## config.mk

```make
export PLATFORM = ihp-sg13g2
export DESIGN_NAME = apb_cmd_queue
export DESIGN_NICKNAME = d
export VERILOG_FILES = /design/src/rtl/apb_cmd_pkg.sv /design/src/rtl/apb_sync_fifo.sv /design/src/rtl/apb_cmd_queue.sv
export SDC_FILE = /design/constraint.sdc
export NUM_CORES = 1
export LEC_CHECK = 0
export ABC_AREA = 1
export ABC_CLOCK_PERIOD_IN_PS = 2900
export BUFFER_PORTS_ARGS = -buffer_cell sg13g2_buf_2
export CORE_UTILIZATION = 57
export DETAILED_ROUTE_END_ITERATION = 12
export GPL_TIMING_DRIVEN = 1
export PLACE_DENSITY = 0.81
export SYNTH_ARGS = -nofsm -noshare
export SYNTH_HDL_FRONTEND = slang
export SYNTH_HIERARCHICAL = 1
export SYNTH_SLANG_ARGS = --single-unit
```

## constraint.sdc

```tcl
create_clock -name clk -period 2.9 [get_ports clk]
set_input_delay 0.58 -clock clk [delete_from_list [all_inputs] [get_ports clk]]
set_output_delay 0.58 -clock clk [all_outputs]
set_load 0.01 [all_outputs]
```

## src/rtl/apb_cmd_pkg.sv

```systemverilog
// Shared types and helpers for the APB command queue.
//   process_e : command code driven to the APB master (IDLE/READ/WRITE)
//   size_e    : legal transfer sizes (2'b11 is the illegal encoding)
//   state_e   : sequencing states of the command issue FSM
//   cmd_t     : one buffered host command as stored in the FIFO
//   is_aligned: natural-alignment check of an address for a given size
package apb_cmd_pkg;

   localparam int CMD_ADDR_W = 32;
   localparam int CMD_DATA_W = 32;

   typedef enum logic [1:0] {
      P_IDLE  = 2'b00,
      P_READ  = 2'b01,
      P_WRITE = 2'b10
   } process_e;

   typedef enum logic [1:0] {
      SZ_BYTE = 2'b00,
      SZ_HALF = 2'b01,
      SZ_WORD = 2'b10
   } size_e;

   typedef enum logic [1:0] {
      IDLE    = 2'b00,
      DRIVE   = 2'b01,
      CAPTURE = 2'b10,
      RESP    = 2'b11
   } state_e;

   typedef struct packed {
      logic                  write;
      logic [CMD_ADDR_W-1:0] addr;
      logic [1:0]            size;
      logic [CMD_DATA_W-1:0] wdata;
   } cmd_t;

   // Only the two low address bits matter for natural alignment.
   function automatic logic is_aligned(input logic [1:0] addr_lo, input logic [1:0] size);
      logic ok_s;
      case (size)
         SZ_BYTE: ok_s = 1'b1;
         SZ_HALF: ok_s = (addr_lo[0] == 1'b0);
         SZ_WORD: ok_s = (addr_lo == 2'b00);
         default: ok_s = 1'b0;
      endcase
      return ok_s;
   endfunction

endpackage

```

## src/rtl/apb_sync_fifo.sv

```systemverilog
// First-word-fall-through synchronous FIFO.
//   clk, rst     : clock, synchronous active-high reset
//   push, din    : write request and data (ignored when full)
//   pop          : consume head entry (ignored when empty)
//   dout         : current head entry, valid whenever !empty
//   full, empty  : occupancy flags derived from the registered count
module apb_sync_fifo #(
   parameter int WIDTH = 8,
   parameter int DEPTH = 4
) (
   input  logic             clk,
   input  logic             rst,
   input  logic             push,
   input  logic [WIDTH-1:0] din,
   input  logic             pop,
   output logic [WIDTH-1:0] dout,
   output logic             full,
   output logic             empty
);

   localparam int PTR_W = $clog2(DEPTH);
   localparam int CNT_W = PTR_W + 1;

   logic [WIDTH-1:0] mem_r [DEPTH];
   logic [PTR_W-1:0] wr_ptr_r;
   logic [PTR_W-1:0] rd_ptr_r;
   logic [CNT_W-1:0] count_r;
   logic             do_push_s;
   logic             do_pop_s;

   assign full      = (count_r == CNT_W'(DEPTH));
   assign empty     = (count_r == {CNT_W{1'b0}});
   assign do_push_s = push & ~full;
   assign do_pop_s  = pop & ~empty;
   assign dout      = mem_r[rd_ptr_r];

   // Storage array; data needs no reset because empty masks it.
   always_ff @(posedge clk) begin
      if (do_push_s) begin
         mem_r[wr_ptr_r] <= din;
      end
   end

   // Pointers wrap naturally at DEPTH (power of two); count tracks occupancy.
   always_ff @(posedge clk) begin
      if (rst) begin
         wr_ptr_r <= {PTR_W{1'b0}};
         rd_ptr_r <= {PTR_W{1'b0}};
         count_r  <= {CNT_W{1'b0}};
      end else begin
         if (do_push_s) begin
            wr_ptr_r <= wr_ptr_r + PTR_W'(1);
         end
         if (do_pop_s) begin
            rd_ptr_r <= rd_ptr_r + PTR_W'(1);
         end
         case ({do_push_s, do_pop_s})
            2'b10:   count_r <= count_r + CNT_W'(1);
            2'b01:   count_r <= count_r - CNT_W'(1);
            default: count_r <= count_r;
         endcase
      end
   end

endmodule

```

## src/rtl/apb_cmd_queue.sv

```systemverilog
// Upstream command stage for the APB master: buffers host commands, issues
// them one at a time, watches PSEL/PENABLE/PREADY for completion and returns
// one response per command.
//   cmd_*       : host command channel (valid/ready)
//   address, process, data_size, write_data : registered master controls
//   read_data   : master's registered PRDATA
//   mon_*       : APB bus monitor inputs for completion detection
//   rsp_*       : host response channel (valid/ready), held until accepted
module apb_cmd_queue
   import apb_cmd_pkg::*;
#(
   parameter int ADDR_W  = 32,
   parameter int DATA_W  = 32,
   parameter int DEPTH   = 4,
   parameter int TIMEOUT = 16
) (
   input  logic              clk,
   input  logic              rst,
   input  logic              cmd_valid,
   output logic              cmd_ready,
   input  logic              cmd_write,
   input  logic [ADDR_W-1:0] cmd_addr,
   input  logic [1:0]        cmd_size,
   input  logic [DATA_W-1:0] cmd_wdata,
   output logic [ADDR_W-1:0] address,
   output logic [1:0]        process,
   output logic [1:0]        data_size,
   output logic [DATA_W-1:0] write_data,
   input  logic [DATA_W-1:0] read_data,
   input  logic              mon_psel,
   input  logic              mon_penable,
   input  logic              mon_pready,
   output logic              rsp_valid,
   input  logic              rsp_ready,
   output logic              rsp_write,
   output logic [DATA_W-1:0] rsp_rdata,
   output logic              rsp_err
);

   localparam int TMR_W = $clog2(TIMEOUT);
   localparam int CMD_W = $bits(cmd_t);

   cmd_t              push_cmd_s;
   cmd_t              head_s;
   logic [CMD_W-1:0]  fifo_dout_s;
   logic              fifo_full_s;
   logic              fifo_empty_s;
   logic              pop_s;
   logic              done_s;
   logic              head_ok_s;

   state_e            state_r,      state_nxt_s;
   logic [TMR_W-1:0]  timer_r,      timer_nxt_s;
   logic              cur_write_r,  cur_write_nxt_s;
   logic [1:0]        process_r,    process_nxt_s;
   logic [ADDR_W-1:0] address_r,    address_nxt_s;
   logic [1:0]        data_size_r,  data_size_nxt_s;
   logic [DATA_W-1:0] write_data_r, write_data_nxt_s;
   logic              rsp_valid_r,  rsp_valid_nxt_s;
   logic              rsp_write_r,  rsp_write_nxt_s;
   logic [DATA_W-1:0] rsp_rdata_r,  rsp_rdata_nxt_s;
   logic              rsp_err_r,    rsp_err_nxt_s;

   assign push_cmd_s = '{write: cmd_write, addr: cmd_addr, size: cmd_size, wdata: cmd_wdata};
   assign head_s     = cmd_t'(fifo_dout_s);
   assign cmd_ready  = ~fifo_full_s;
   assign done_s     = mon_psel & mon_penable & mon_pready;
   assign head_ok_s  = (head_s.size != 2'b11) && is_aligned(head_s.addr[1:0], head_s.size);

   apb_sync_fifo #(
      .WIDTH (CMD_W),
      .DEPTH (DEPTH)
   ) u_fifo (
      .clk   (clk),
      .rst   (rst),
      .push  (cmd_valid),
      .din   (push_cmd_s),
      .pop   (pop_s),
      .dout  (fifo_dout_s),
      .full  (fifo_full_s),
      .empty (fifo_empty_s)
   );

   // Next-state and registered-output values of the issue FSM.
   always_comb begin
      state_nxt_s      = state_r;
      timer_nxt_s      = timer_r;
      cur_write_nxt_s  = cur_write_r;
      process_nxt_s    = process_r;
      address_nxt_s    = address_r;
      data_size_nxt_s  = data_size_r;
      write_data_nxt_s = write_data_r;
      rsp_write_nxt_s  = rsp_write_r;
      rsp_rdata_nxt_s  = rsp_rdata_r;
      rsp_err_nxt_s    = rsp_err_r;
      pop_s            = 1'b0;
      if (rsp_valid_r && rsp_ready) begin
         rsp_valid_nxt_s = 1'b0;
      end else begin
         rsp_valid_nxt_s = rsp_valid_r;
      end

      case (state_r)
         IDLE: begin
            // Pop only once the previous response has left, so at most one
            // command is ever outstanding.
            if (!fifo_empty_s && !rsp_valid_r) begin
               pop_s = 1'b1;
               if (!head_ok_s) begin
                  rsp_valid_nxt_s = 1'b1;
                  rsp_err_nxt_s   = 1'b1;
                  rsp_write_nxt_s = head_s.write;
                  rsp_rdata_nxt_s = {DATA_W{1'b0}};
               end else begin
                  address_nxt_s    = head_s.addr;
                  data_size_nxt_s  = head_s.size;
                  write_data_nxt_s = head_s.wdata;
                  process_nxt_s    = head_s.write ? P_WRITE : P_READ;
                  cur_write_nxt_s  = head_s.write;
                  timer_nxt_s      = {TMR_W{1'b0}};
                  state_nxt_s      = DRIVE;
               end
            end else begin
               pop_s = 1'b0;
            end
         end
         DRIVE: begin
            if (done_s) begin
               process_nxt_s = P_IDLE;
               if (cur_write_r) begin
                  // Write ack is folded into the completion edge.
                  rsp_valid_nxt_s = 1'b1;
                  rsp_write_nxt_s = 1'b1;
                  rsp_err_nxt_s   = 1'b0;
                  rsp_rdata_nxt_s = {DATA_W{1'b0}};
                  state_nxt_s     = IDLE;
               end else begin
                  state_nxt_s = CAPTURE;
               end
            end else if (timer_r == TMR_W'(TIMEOUT - 1)) begin
               process_nxt_s   = P_IDLE;
               rsp_valid_nxt_s = 1'b1;
               rsp_write_nxt_s = cur_write_r;
               rsp_err_nxt_s   = 1'b1;
               rsp_rdata_nxt_s = {DATA_W{1'b0}};
               state_nxt_s     = IDLE;
            end else begin
               timer_nxt_s = timer_r + TMR_W'(1);
            end
         end
         CAPTURE: begin
            // The master registered PRDATA on the completion edge.
            rsp_valid_nxt_s = 1'b1;
            rsp_write_nxt_s = 1'b0;
            rsp_err_nxt_s   = 1'b0;
            rsp_rdata_nxt_s = read_data;
            state_nxt_s     = IDLE;
         end
         RESP: begin
            rsp_valid_nxt_s = 1'b1;
            rsp_write_nxt_s = 1'b1;
            rsp_err_nxt_s   = 1'b0;
            rsp_rdata_nxt_s = {DATA_W{1'b0}};
            state_nxt_s     = IDLE;
         end
         default: begin
            process_nxt_s = P_IDLE;
            state_nxt_s   = IDLE;
         end
      endcase
   end

   // State and output registers; reset drops any in-flight command/response.
   always_ff @(posedge clk) begin
      if (rst) begin
         state_r      <= IDLE;
         timer_r      <= {TMR_W{1'b0}};
         cur_write_r  <= 1'b0;
         process_r    <= P_IDLE;
         address_r    <= {ADDR_W{1'b0}};
         data_size_r  <= 2'b00;
         write_data_r <= {DATA_W{1'b0}};
         rsp_valid_r  <= 1'b0;
         rsp_write_r  <= 1'b0;
         rsp_rdata_r  <= {DATA_W{1'b0}};
         rsp_err_r    <= 1'b0;
      end else begin
         state_r      <= state_nxt_s;
         timer_r      <= timer_nxt_s;
         cur_write_r  <= cur_write_nxt_s;
         process_r    <= process_nxt_s;
         address_r    <= address_nxt_s;
         data_size_r  <= data_size_nxt_s;
         write_data_r <= write_data_nxt_s;
         rsp_valid_r  <= rsp_valid_nxt_s;
         rsp_write_r  <= rsp_write_nxt_s;
         rsp_rdata_r  <= rsp_rdata_nxt_s;
         rsp_err_r    <= rsp_err_nxt_s;
      end
   end

   assign address    = address_r;
   assign process    = process_r;
   assign data_size  = data_size_r;
   assign write_data = write_data_r;
   assign rsp_valid  = rsp_valid_r;
   assign rsp_write  = rsp_write_r;
   assign rsp_rdata  = rsp_rdata_r;
   assign rsp_err    = rsp_err_r;

endmodule

```

Word-level counts from Yosys, hierarchy flattened
Memory sizes are Yosys's and may differ from the RTL's. A register that Yosys moved wholly into a read port is not among the register bits.
Cells that the tools add are included.
{ "op_classes": {"mux": 49, "n_reduce_logical": 17, "n_bitwise": 7, "n_addsub": 5, "eq_ne": 17} }
{ "ops": {"columns": ["cell", "n"], "rows": [
  ["32-bit two-way mux", 5],
  ["32-bit case mux with 4 select lines", 1],
  ["2-bit two-way mux", 11],
  ["1-bit two-way mux", 20],
  ["4-bit two-way mux", 4],
  ["2-bit != test (second input constant)", 6],
  ["1-bit case mux with 3 select lines", 3],
  ["2-bit == test (second input constant)", 4],
  ["4-bit case mux with 2 select lines", 1],
  ["4-bit AND reduction", 2],
  ["2-bit by 1-bit == test with 1-bit output (second input constant)", 3],
  ["2-bit zero test", 3],
  ["3-bit != test (second input constant)", 2],
  ["2-bit case mux with 3 select lines", 1],
  ["3-bit case mux with 2 select lines", 1],
  ["3-bit AND reduction", 2],
  ["5-bit AND reduction", 1],
  ["2-bit by 1-bit adder with 2-bit output (second input constant)", 2],
  ["4-bit by 1-bit adder with 4-bit output (second input constant)", 1],
  ["1-bit bitwise AND", 4],
  ["4-bit == test (second input constant)", 1],
  ["1-bit case mux with 4 select lines", 1],
  ["2-bit case mux with 2 select lines", 1],
  ["2-bit nonzero test", 2],
  ["other kinds (8)", 13]
]} }
{ "word_totals": {"ramBits": 268, "n_memories": 1, "elab_cells": 110, "ff_bits": 117} }
{ "memory_table": {"columns": ["name", "words", "word_bits", "read_ports", "rd_clocked_by_memory_dff", "write_ports", "line", "rtl"], "rows": [
  ["u_fifo.mem_r", 4, 67, 1, 1, 1, "apb_sync_fifo.sv:24", "logic [WIDTH-1:0] mem_r [DEPTH];"]
]} }

Depth between registers and ports, before layout
Gate-level depths: netlist of run 1.
{ "logic_depth": {"depth_word": 8, "mapped_depth": 16} }

Modules after synthesis
Netlist of run 1, hierarchy kept.
{ "modules_own_cells": {"columns": ["module", "n_inst", "cells_each", "area_each_um2"], "rows": [
  ["apb_sync_fifo", 1, 1374, 23394.2],
  ["apb_cmd_queue", 1, 516, 8741.7]
]} }

Worst setup path before layout of run 1
Ideal clock, no wire load.
{ "synth_path": {"kind": "register to register", "from": "reg with a tool-made name", "to": "reg rsp_err_r (netlist: rsp_err)", "setup_slack_ps": 1437, "setup_time_ps": 125, "arrival_time_ps": 1338, "required_time_ps": 2775, "path_buffers": 4, "path_stages_with_launch": 16, "cell_sequence": "dfrbpq_1 -> buf_2 -> buf_2 -> buf_1 -> a21oi_1 -> a22oi_1 -> nand2_1 -> nand2_1 -> nand2_1 -> nand2_1 -> nand2_1 -> nor2_2 -> inv_4 -> buf_8 -> nor2b_1 -> nor3_1"} }
{ "synth_rtl": {"columns": ["element", "line", "rtl"], "rows": [
  ["end signal, assigned", "apb_cmd_queue.sv:198", "rsp_err_r <= rsp_err_nxt_s;"],
  ["end, declared", "apb_cmd_queue.sv:62", "logic rsp_err_r, rsp_err_nxt_s;"]
]} }

==> results.txt, run 1 <==
Slew Viols, Final = 0
Share of cells above drive strength 1 = 0.1165
Diodes inserted = 0
Total Routing Usage GR = 0.1054
Worst EP required = 3.10 ns
Top-count cell post-synth = nand2_1
Sequential share of the synthesized area = 0.5900
FF+latch count, synth = 387
Final ANT Viol Nets = 0
Post-Syn Instances = 1890
Cts-stage hold buffer count = 0
Area growth syn-to-layout = 21.24%
Worst skew pair latency = 0.33 ns
Max-fanout violation count = 0
Vias per cell = 5.558
Synthesized area = 32140 µm²
Initial antenna violation count = 0
Setup crit start kind = register
Distinct cells, synth = 27
Top-area cell type share of the netlist area = 0.5900
FF-to-FF End = address[8]
Final setup fails = 0
DIE AREA = 74230 µm²
Layout Skew = 0.007939 ns
VDD IR-drop max = 14.84 mV
DRT iter0 DRCs = 869
Final period util = 0.7738
WL/cell = 23.66 µm
Leak = 1283 nW
Arrival @ worst endpoint = 2.45 ns
Worst hold path startpoint = write_data[14]
Clock Tree Buf Depth = 3
Final Hold Viols = 0
Final wirelength = 61.75 mm
Via Count = 14510
Die H = 272.5 µm
Die width = 272.5 µm
Crit-path max FO = 8
Max cap viols = 0
Worst Setup Path Type = register to register
Power density cells = 489.7 nW/µm²
Synth area leader = dfrbpq_1
Synth warn = 4
Well Taps = 0
Pre-antenna DRT Iters = 5
Worst reg2reg path depth = 13
HP Class = register to register
Global-route wire length before repair = 95.49 mm
Total CTS buffers = 58
Top post-synthesis cells by count = nand2_1 (493), dfrbpq_1 (387), o21ai_1 (338)
Placed wire-length estimate = 47.73 mm
Remaining DRCs = 0
Post-CTS Setup Bufs = 0
Syn Area/Cell = 17.00 µm²
Pre-CTS setup slack = 0.6330 ns
Root buffer cell = buf_8
Max H-tree Level = 3
Top cells by area, synth = dfrbpq_1 (59%), nand2_1 (11%), o21ai_1 (9.5%)
Port bufs = 209
Relative slew margins = 0.7903
Cell row count = 62
Post_cts resized = 0
CTS tree = built
Post-placement cell count = 2544
Worst-margin pin slew = 0.5258 ns
Synth Flop Type = dfrbpq_1
Fin nets = 2710
Endpoint type of the worst setup path = register
RSZ-0062 raised after global routing = false
Hold EP = write_data[14]
Fmax = 445.6 MHz
Reg-to-reg slack, setup = 0.66 ns
# clock sinks = 387
Initial Util = 0.5783
Vias in the first global route = 14610
Largest net degree at the start of global routing = 9
Remaining global-route overflow = 0
Final TNS setup = 0 ns
Final WS setup = 0.6560 ns
Worst Hold Path Cells = 2
Status = complete, no violations
Post-Layout Cell Count = 2610
Minimum clock period = 2.244 ns
Core region area = 55570 µm²
Placer Congestion = 0.4860
# IOs = 210
Worst-path clk slew = 0.03 ns
==> layout by cell type (no fill, tap or decap) <==
cell and n:
nor2_2 5, buf_1 193, and2_1 1, nand2_2 11
nor2_1 19, inv_2 3, xnor2_1 1, a22oi_1 68
buf_16 57, buf_8 9, nand4_1 1, nand2b_1 2
buf_2 213, nand3_1 8, nor2b_1 5, tiehi 387
inv_1 154, dfrbpq_1 387, o21ai_1 338, a21oi_1 241
nand2_1 493, buf_4 1, inv_4 2, a21oi_2 1
xor2_1 1, nor3_1 7, nor2b_2 2
==> worst max-delay path, cell delays in order (launching register included) <==
cell and delay (ns):
dfrbpq_1 0.26, inv_1 0.11, buf_1 0.16, a21oi_1 0.10, a22oi_1 0.15, nor2_1 0.10
nand2b_1 0.09, nand2_1 0.09, nand2_1 0.32, buf_4 0.20, buf_1 0.17, buf_1 0.18
o21ai_1 0.13, a21oi_1 0.06
==> worst max path at each step <==
stage	endpoint	startpoint	depth (start not counted)
after floorplan	rsp_err	register	15
after global placement	u_fifo/mem_r[2][28]	cmd_valid	8
after detailed placement	address[8]	register	13
after CTS	address[8]	register	13
after global routing	address[8]	register	13
final	address[8]	register	13
==> sequential cells by signal, indices dropped and copies added (netlist names), named ones only <==
name             flops
address             32
cur_write_r          1
data_size            2
process              2
rsp_err              1
rsp_rdata           32
rsp_valid            1
rsp_write            1
state_r              2
timer_r              4
u_fifo/count_r       3
u_fifo/mem_r       268
u_fifo/rd_ptr_r      2
u_fifo/wr_ptr_r      2
write_data          32
==> area by class of cell <==
| class | count | area (µm²) |
|---|---|---|
| inverters | 159 | 881.8 |
| tie cells | 387 | 2809 |
| fillers | 2576 | 16610 |
| flip-flops and latches | 387 | 18960 |
| multi-input cells | 1204 | 10170 |
| repair buffers | 407 | 3348 |
| clock buffers | 66 | 2798 |
==> where the power goes <==
part	internal [W]	switching, W
Clock	0.00306	0.00155
Sequential	0.00992	0.000692
Combinational	0.00139	0.00247
==> metal layers <==
layer,vias to the layer above,global-route usage,wire length (µm)
Metal1,7602,-,-
Metal2,6555,0.2622,32470
Metal3,344,0.1662,26970
Metal4,5,0.002595,2295
Metal5,-,0,6
==> cells by family (layout without fill, tap and decap cells) <==
group                     Yosys count  in the layout  synth area share
AOI/OAI and AO/OA                 648            648            0.1869
and+or+nand+nor                   554            554            0.1287
DFF                               387            387            0.5900
buffers and inverters             297            632           0.09316
other                               2            387         0.0004517
xor gates and xnor gates            2              2         0.0009034
==> stage by stage <==
stage          hold slack, ns  power [W]  utilization  area (µm²)
2_1_floorplan          0.2670    0.01334            -       34930
5_1_grt                0.3001    0.01991       0.7012       38970
3_5_place_dp           0.2801    0.01444       0.6508       36170
6_report               0.2843    0.01908       0.7012       38970
4_1_cts                0.2883    0.01909       0.7012       38970
3_3_place_gp           0.2740    0.01422       0.6508       36170
No activity file was read; power rests on OpenSTA's default activity.
==> inputs of run 2 (changes only) <==
--- a/config.mk
+++ b/config.mk
@@ -5,8 +5,8 @@
 export SDC_FILE = /design/constraint.sdc
 export NUM_CORES = 1
 export LEC_CHECK = 0
-export ABC_AREA = 1
-export ABC_CLOCK_PERIOD_IN_PS = 2900
+export ABC_AREA = 0
+export ABC_CLOCK_PERIOD_IN_PS = 2100
 export BUFFER_PORTS_ARGS = -buffer_cell sg13g2_buf_2
 export CORE_UTILIZATION = 57
 export DETAILED_ROUTE_END_ITERATION = 12
==> constraint.sdc (replaced) <==
create_clock -name clk -period 2.1 [get_ports clk]
set_input_delay 0.42 -clock clk [delete_from_list [all_inputs] [get_ports clk]]
set_output_delay 0.42 -clock clk [all_outputs]
set_load 0.01 [all_outputs]
==> results.txt, run 2 <==
Pre-antenna DRT Iters = 4 (-1)
Final TNS setup = 0 ns (unchanged)
Area of the multi-input gates = 10710 µm² (+5.2%)
DRT iter0 DRCs = 441 (-49%)
Status = complete, no violations
Placed wire-length estimate = 41.30 mm (-13%)
Final period util = 0.8508 (+0.07698)
Max-fanout violation count = 0 (unchanged)
Clock Tree Buf Depth = 3 (unchanged)
Die width = 270.1 µm (-0.85%)
Synth area leader = dfrbpq_1
Port bufs = 209 (unchanged)
Die H = 270.1 µm (-0.85%)
HP Class = input port to register
Minimum clock period = 1.787 ns (-0.4574 ns)
Power density cells = 559.3 nW/µm² (+14%)
Commonest non-fill, non-tap cells in the layout = dfrbpq_1 (387), tiehi (387), mux2_1 (269), buf_2 (222), nand2_1 (200)
Arrival @ worst endpoint = 1.98 ns (-0.47 ns)
Net Sw Frac = 0.1688 (-0.07788)
# clock sinks = 387 (unchanged)
Clock share of power = 0.297 (+0.055)
XOR/XNOR Fraction of Synth Area = 0.001842 (+0.0009391)
Sequential power share = 0.599 (+0.043)
Placed inst area = 35440 µm² (-2.0%)
Area growth syn-to-layout = 21.33% (about the same)
Total CTS buffers = 58 (unchanged)
Initial antenna violation count = 0 (unchanged)
Simple-gate portion of the synthesized area = 0.06558 (-0.06309)
P_int = 0.01778 W (+24%)
Layout Skew = 0.01056 ns (+0.002618 ns)
Post_cts resized = 0 (unchanged)
RSZ-0062 raised after global routing = false
WL/cell = 28.55 µm (+21%)
WL Metal2 = 30.32 mm (-6.6%)
Final Hold Viols = 0 (unchanged)
Share of cells above drive strength 1 = 0.1528 (+0.03629)
FF+latch count, synth = 387 (unchanged)
Worst EP required = 2.29 ns (-0.81 ns)
Cts-stage hold buffer count = 0 (unchanged)
Remaining DRCs = 0 (unchanged)
CP cell instances = mux4_1 > or3_1 > a21oi_1 > buf_1 > buf_1 > nand2_1 > a21oi_1
Core region area = 54120 µm² (-2.6%)
Syn Area/Cell = 25.91 µm² (+52%)
Worst-path clk slew = 0.03 ns (about the same)
Top-count cell post-synth = dfrbpq_1
Total Power = 0.02139 W (+12%)
Fillers = 2248 (-13%)
Final wirelength = 54.77 mm (-11%)
VDD IR-drop max = 7.596 mV (-49%)
Initial Util = 0.5823 (+0.003925)
Sequential share of the synthesized area = 0.6016 (+0.01167)
# IOs = 210 (unchanged)
Diodes inserted = 0 (unchanged)
Post-synthesis compound-gate area fraction = 0.03639 (-0.1505)
Mux cell area share after synthesis = 0.2359 (+0.2359)
DIE AREA = 72970 µm² (-1.7%)
Final ANT Viol Nets = 0 (unchanged)
Top post-synthesis cells by count = dfrbpq_1 (387), mux2_1 (269), nand2_1 (200)
Well Taps = 0 (unchanged)
Crit-path max FO = 8 (unchanged)
Post-route cell area = 38230 µm² (-1.9%)
Placer Congestion = 0.5088 (+4.7%)
Cell row count = 61 (-1.6%)
CTS tree = built
DR WL Metal4 = 711 µm (-69%)
CP max stage delay = 0.36 ns (+0.04 ns)
Distinct cells, synth = 34 (+26%)
Vias per cell = 5.595 (+0.67%)
Worst path slowest cell = dfrbpq_1
Top-area cell type share of the netlist area = 0.6016 (+0.01167)
Total Routing Usage GR = 0.09674 (-0.008676)
Largest net degree at the start of global routing = 9 (unchanged)
Endpoint type of the worst setup path = register
Top reg by flops = u_fifo/mem_r
Synth warn = 4 (unchanged)
NetSw = 0.003609 W (-23%)
Worst skew pair latency = 0.33 ns (about the same)
Via Count = 10730 (-26%)
Remaining global-route overflow = 0 (unchanged)
Synthesized area = 31510 µm² (-1.9%)
Vias in the first global route = 11660 (-20%)
Largest family of logic cells by synthesized area = multiplexers
Leak = 1279 nW (-0.29%)
Final setup fails = 0 (unchanged)
Setup crit start kind = register
Synth Flop Type = dfrbpq_1
Root buffer cell = buf_8
Max FFs per register = 268 (unchanged)
Top cells by area, synth = dfrbpq_1 (60%), mux2_1 (15%), mux4_1 (8.1%)
Fmax = 559.7 MHz (+26%)
Fin nets = 2018 (-26%)
Post-Syn Instances = 1216 (-36%)
Max H-tree Level = 3 (unchanged)
Routed wl Metal3 = 23.74 mm (-12%)
Combinational share of power = 0.103 (-0.099)
Global-route wire length before repair = 83.84 mm (-12%)
Max cap viols = 0 (unchanged)
Worst-margin pin slew = 0.4136 ns (-0.1123 ns)
Area occupied by registers = 18960 µm² (unchanged)
Post-CTS Setup Bufs = 0 (unchanged)
Slew Viols, Final = 0 (unchanged)
Worst Setup Path Type = register to register
Relative slew margins = 0.8351 (+0.04478)
[run 2: cell types whose count changed in the layout (fill, tap and decap cells not counted), sizes merged, moves of 4 or more]
| cell | change |
|---|---|
| a22oi | -68 |
| nor4 | +6 |
| nand2b | +4 |
| nand2 | -304 |
| or3 | +4 |
| mux4 | +67 |
| o21ai | -300 |
| nor2 | -10 |
| buf | -64 |
| mux2 | +269 |
| inv | -150 |
| a21oi | -161 |
[run 2: power groups by stage]
stage	clock network [W]	logic (W)	registers (W)
3_5_place_dp	0	0.00217	0.0129
3_3_place_gp	0	0.00211	0.0128
5_1_grt	0.00667	0.00240	0.0129
6_report	0.00636	0.00221	0.0128
4_1_cts	0.00640	0.00221	0.0128
2_1_floorplan	0	0.00180	0.0127
[run 2: layout make-up]
cell class	count	share of cell area
clock buffers	66	0.07317
inverters	9	0.001281
multi-input cells	726	0.2800
flip-flops and latches	387	0.4958
tie cells	387	0.07346
repair buffers	343	0.07626
[run 2: final timing paths]
kind / start / to / slack [ns] / depth (start not counted)
worst max register to register: register / address[2] / 0.31 / 7
worst max-delay path: register / address[2] / 0.31 / 7
worst min register to register: rsp_err / rsp_err / 0.29 / 2
worst min-delay path: read_data[8] / rsp_rdata[8] / 0.25 / 3
[run 2: cell families after synthesis]
kind of cell,Yosys count
compound gates,124
xor+xnor,4
buf+inv,101
flops,387
mux,336
other cells,2
simple gates,262
[run 2: layer usage]
metal / share of wire / track usage
Metal4: 0.013 / 0
Metal3: 0.43 / 0.1520
Metal2: 0.55 / 0.2439
Metal5: 0 / 0
[run 2: metrics by stage]
stage                     setup WS [ns]  std cells  hold slack, ns  utilization
after floorplan                  0.4273       1601          0.2746            -
after global placement           0.3580       1852          0.2805       0.6548
after detailed placement         0.3080       1852          0.2818       0.6548
after CTS                        0.3068       1918          0.2152       0.7065
after global routing             0.2079       1918          0.2092       0.7065
final                            0.3134       1918          0.2462       0.7065
[run 2: worst max-delay path, delay by kind of cell (launching register included)]
| kind | cells | cell delay (ns) |
|---|---|---|
| simple gates | 2 | 0.28 |
| compound gates | 2 | 0.26 |
| mux | 1 | 0.35 |
| buf+inv | 2 | 0.38 |
| flops | 1 | 0.36 |
==> inputs of run 3 (changes only) <==
--- a/config.mk
+++ b/config.mk
@@ -6,12 +6,13 @@
 export NUM_CORES = 1
 export LEC_CHECK = 0
 export ABC_AREA = 0
-export ABC_CLOCK_PERIOD_IN_PS = 2100
+export ABC_CLOCK_PERIOD_IN_PS = 1930
 export BUFFER_PORTS_ARGS = -buffer_cell sg13g2_buf_2
 export CORE_UTILIZATION = 57
 export DETAILED_ROUTE_END_ITERATION = 12
 export GPL_TIMING_DRIVEN = 1
 export PLACE_DENSITY = 0.81
+export SETUP_SLACK_MARGIN = 0.4
 export SYNTH_ARGS = -nofsm -noshare
 export SYNTH_HDL_FRONTEND = slang
 export SYNTH_HIERARCHICAL = 1
==> constraint.sdc (replaced) <==
create_clock -name clk -period 1.93 [get_ports clk]
set_input_delay 0.386 -clock clk [delete_from_list [all_inputs] [get_ports clk]]
set_output_delay 0.386 -clock clk [all_outputs]
set_load 0.01 [all_outputs]
==> results.txt, run 3 (synthesis results as in run 2) <==
Status = complete, no violations
Well Taps = 0 (unchanged)
CTS tree = built
Leak = 1246 nW (-2.5%)
Root buffer cell = buf_8
Crit-path max FO = 7 (-1)
Final period util = 0.7796 (-0.07114)
Hold EP = rsp_rdata[5]
Arrival @ worst endpoint = 1.70 ns (-0.28 ns)
Worst Hold Path Cells = 3 (unchanged)
Setup crit start kind = register
Global-route wire length before repair = 84.03 mm (+0.23%)
Cts-stage hold buffer count = 0 (unchanged)
Clock share of power = 0.295 (-0.002)
Worst-margin pin slew = 0.4313 ns (+0.01778 ns)
Worst EP required = 2.13 ns (-0.16 ns)
WL Metal2 = 30.51 mm (+0.64%)
Worst hold margin = 0.2180 ns (-0.02821 ns)
Net Sw Frac = 0.1683 (-0.0004999)
Total Routing Usage GR = 0.09650 (-0.0002350)
FF-to-FF End = address[25]
DRT iter0 DRCs = 410 (-7.0%)
Layout Skew = 0.007906 ns (-0.002651 ns)
Initial Util = 0.5823 (unchanged)
Max cap viols = 0 (unchanged)
Initial antenna violation count = 0 (unchanged)
DR WL Metal4 = 771 µm (+8.4%)
Fillers = 2236 (-0.53%)
Commonest non-fill, non-tap cell in the layout = tiehi
Minimum clock period = 1.505 ns (-0.2819 ns)
Share of cells above drive strength 1 = 0.1898 (+0.03700)
Total Power = 0.02341 W (+9.5%)
Relative slew margins = 0.8280 (-0.007089)
Combinational share of power = 0.109 (+0.006)
Routed wl Metal3 = 23.30 mm (-1.8%)
Endpoint type of the worst setup path = register
Total CTS buffers = 58 (unchanged)
DIE AREA = 72970 µm² (unchanged)
Cell row count = 61 (unchanged)
HP Class = input port to register
Final WS setup = 0.4253 ns (+0.1119 ns)
Largest net degree at the start of global routing = 9 (unchanged)
Fin util = 0.7181 (+0.01163)
VDD IR-drop max = 10.81 mV (+42%)
Vias in the first global route = 11780 (+1.0%)
Reg-to-reg slack, setup = 0.43 ns (+0.11 ns)
RSZ-0062 raised after global routing = true
Pre-CTS setup slack = 0.1048 ns (-0.2032 ns)
Final TNS setup = 0 ns (unchanged)
Fmax = 664.6 MHz (+19%)
WL/cell = 28.22 µm (-1.2%)
Diodes inserted = 0 (unchanged)
Via Count = 10770 (+0.34%)
Worst reg2reg path depth = 8 (+1)
Port bufs = 209 (unchanged)
# IOs = 210 (unchanged)
Worst skew pair latency = 0.33 ns (about the same)
Area occupied by registers = 18960 µm² (about the same)
Max H-tree Level = 3 (unchanged)
Worst hold path startpoint = read_data[5]
Power density cells = 602.4 nW/µm² (+7.7%)
Vias per cell = 5.567 (-0.49%)
# clock sinks = 387 (unchanged)
Slew Viols, Final = 0 (unchanged)
Pre-antenna DRT Iters = 4 (unchanged)
Placed wire-length estimate = 41.52 mm (+0.53%)
Final Hold Viols = 0 (unchanged)
Max FFs per register = 268 (unchanged)
NetSw = 0.003939 W (+9.2%)
Die H = 270.1 µm (unchanged)
Fin nets = 2034 (+0.79%)
Placer Congestion = 0.4904 (-3.6%)
Sequential power share = 0.596 (-0.003)
Core region area = 54120 µm² (unchanged)
Commonest non-fill, non-tap cells in the layout = tiehi (387), dfrbpq_1 (385), mux2_1 (269), buf_2 (252), nand2_1 (195)
Final ANT Viol Nets = 0 (unchanged)
Die width = 270.1 µm (unchanged)
Final wirelength = 54.59 mm (-0.33%)
Remaining DRCs = 0 (unchanged)
Clock Tree Buf Depth = 3 (unchanged)
Area growth syn-to-layout = 23.33%
P_int = 0.01947 W (+9.5%)
Area of the multi-input gates = 10770 µm² (+0.58%)
Worst Setup Path Type = register to register
Remaining global-route overflow = 0 (unchanged)
Worst-path clk slew = 0.03 ns (about the same)
Top reg by flops = u_fifo/mem_r
Max-fanout violation count = 0 (unchanged)
Final setup fails = 0 (unchanged)
==> run 3: worst max-delay path, stage by stage, from the launching register on <==
cell and delay, ns:
dfrbpq_2 0.26, mux4_1 0.35, or3_1 0.18, a21oi_2 0.14, buf_2 0.13, buf_8 0.09
buf_1 0.08, nand2_1 0.07, a21oi_1 0.08
==> run 3: stage by stage <==
| stage | area (µm²) | cells |
|---|---|---|
| global route | 38860 | 1934 |
| global placement | 35600 | 1855 |
| floorplan | 34340 | 1601 |
| CTS | 38520 | 1927 |
| detailed placement | 35600 | 1855 |
| finish | 38860 | 1934 |
==> run 3: layer usage <==
metal,up-vias,share of wire,GRT usage
Metal1,5747,-,-
Metal2,4896,0.56,0.2441
Metal3,124,0.43,0.1503
Metal4,0,0.014,0.0008820
Metal5,-,0,0
==> run 3: area by class of cell <==
type | count | area share
inverter | 9 | 0.001261
timing repair buffer | 359 | 0.08954
multi-input combinational | 726 | 0.2770
clock buffer | 66 | 0.07199
sequential | 387 | 0.4879
tie | 387 | 0.07227
==> run 3: power by group through the flow <==
| stage | Combinational (W) | Sequential, W | Clock (W) |
|---|---|---|---|
| finish | 0.00256 | 0.0139 | 0.00691 |
| floorplan | 0.00196 | 0.0138 | 0 |
| CTS | 0.00247 | 0.0140 | 0.00697 |
| global route | 0.00278 | 0.0141 | 0.00727 |
| global placement | 0.00234 | 0.0140 | 0 |
| detailed placement | 0.00241 | 0.0140 | 0 |
==> run 3: worst max-delay path by stage <==
stage | endpoint | cells after the start
final | address[25] | 8
after detailed placement | address[21] | 8
after global placement | address[27] | 8
after CTS | write_data[7] | 8
after floorplan | address[0] | 10
after global routing | write_data[31] | 9
==> run 3: what timing repair did <==
item | 4_1_cts | 5_1_grt
endpoints found under the setup margin | 153 | 228
pin swaps | 2 | 3
resized for setup | 27 | 59
setup buffers | 6 | 7
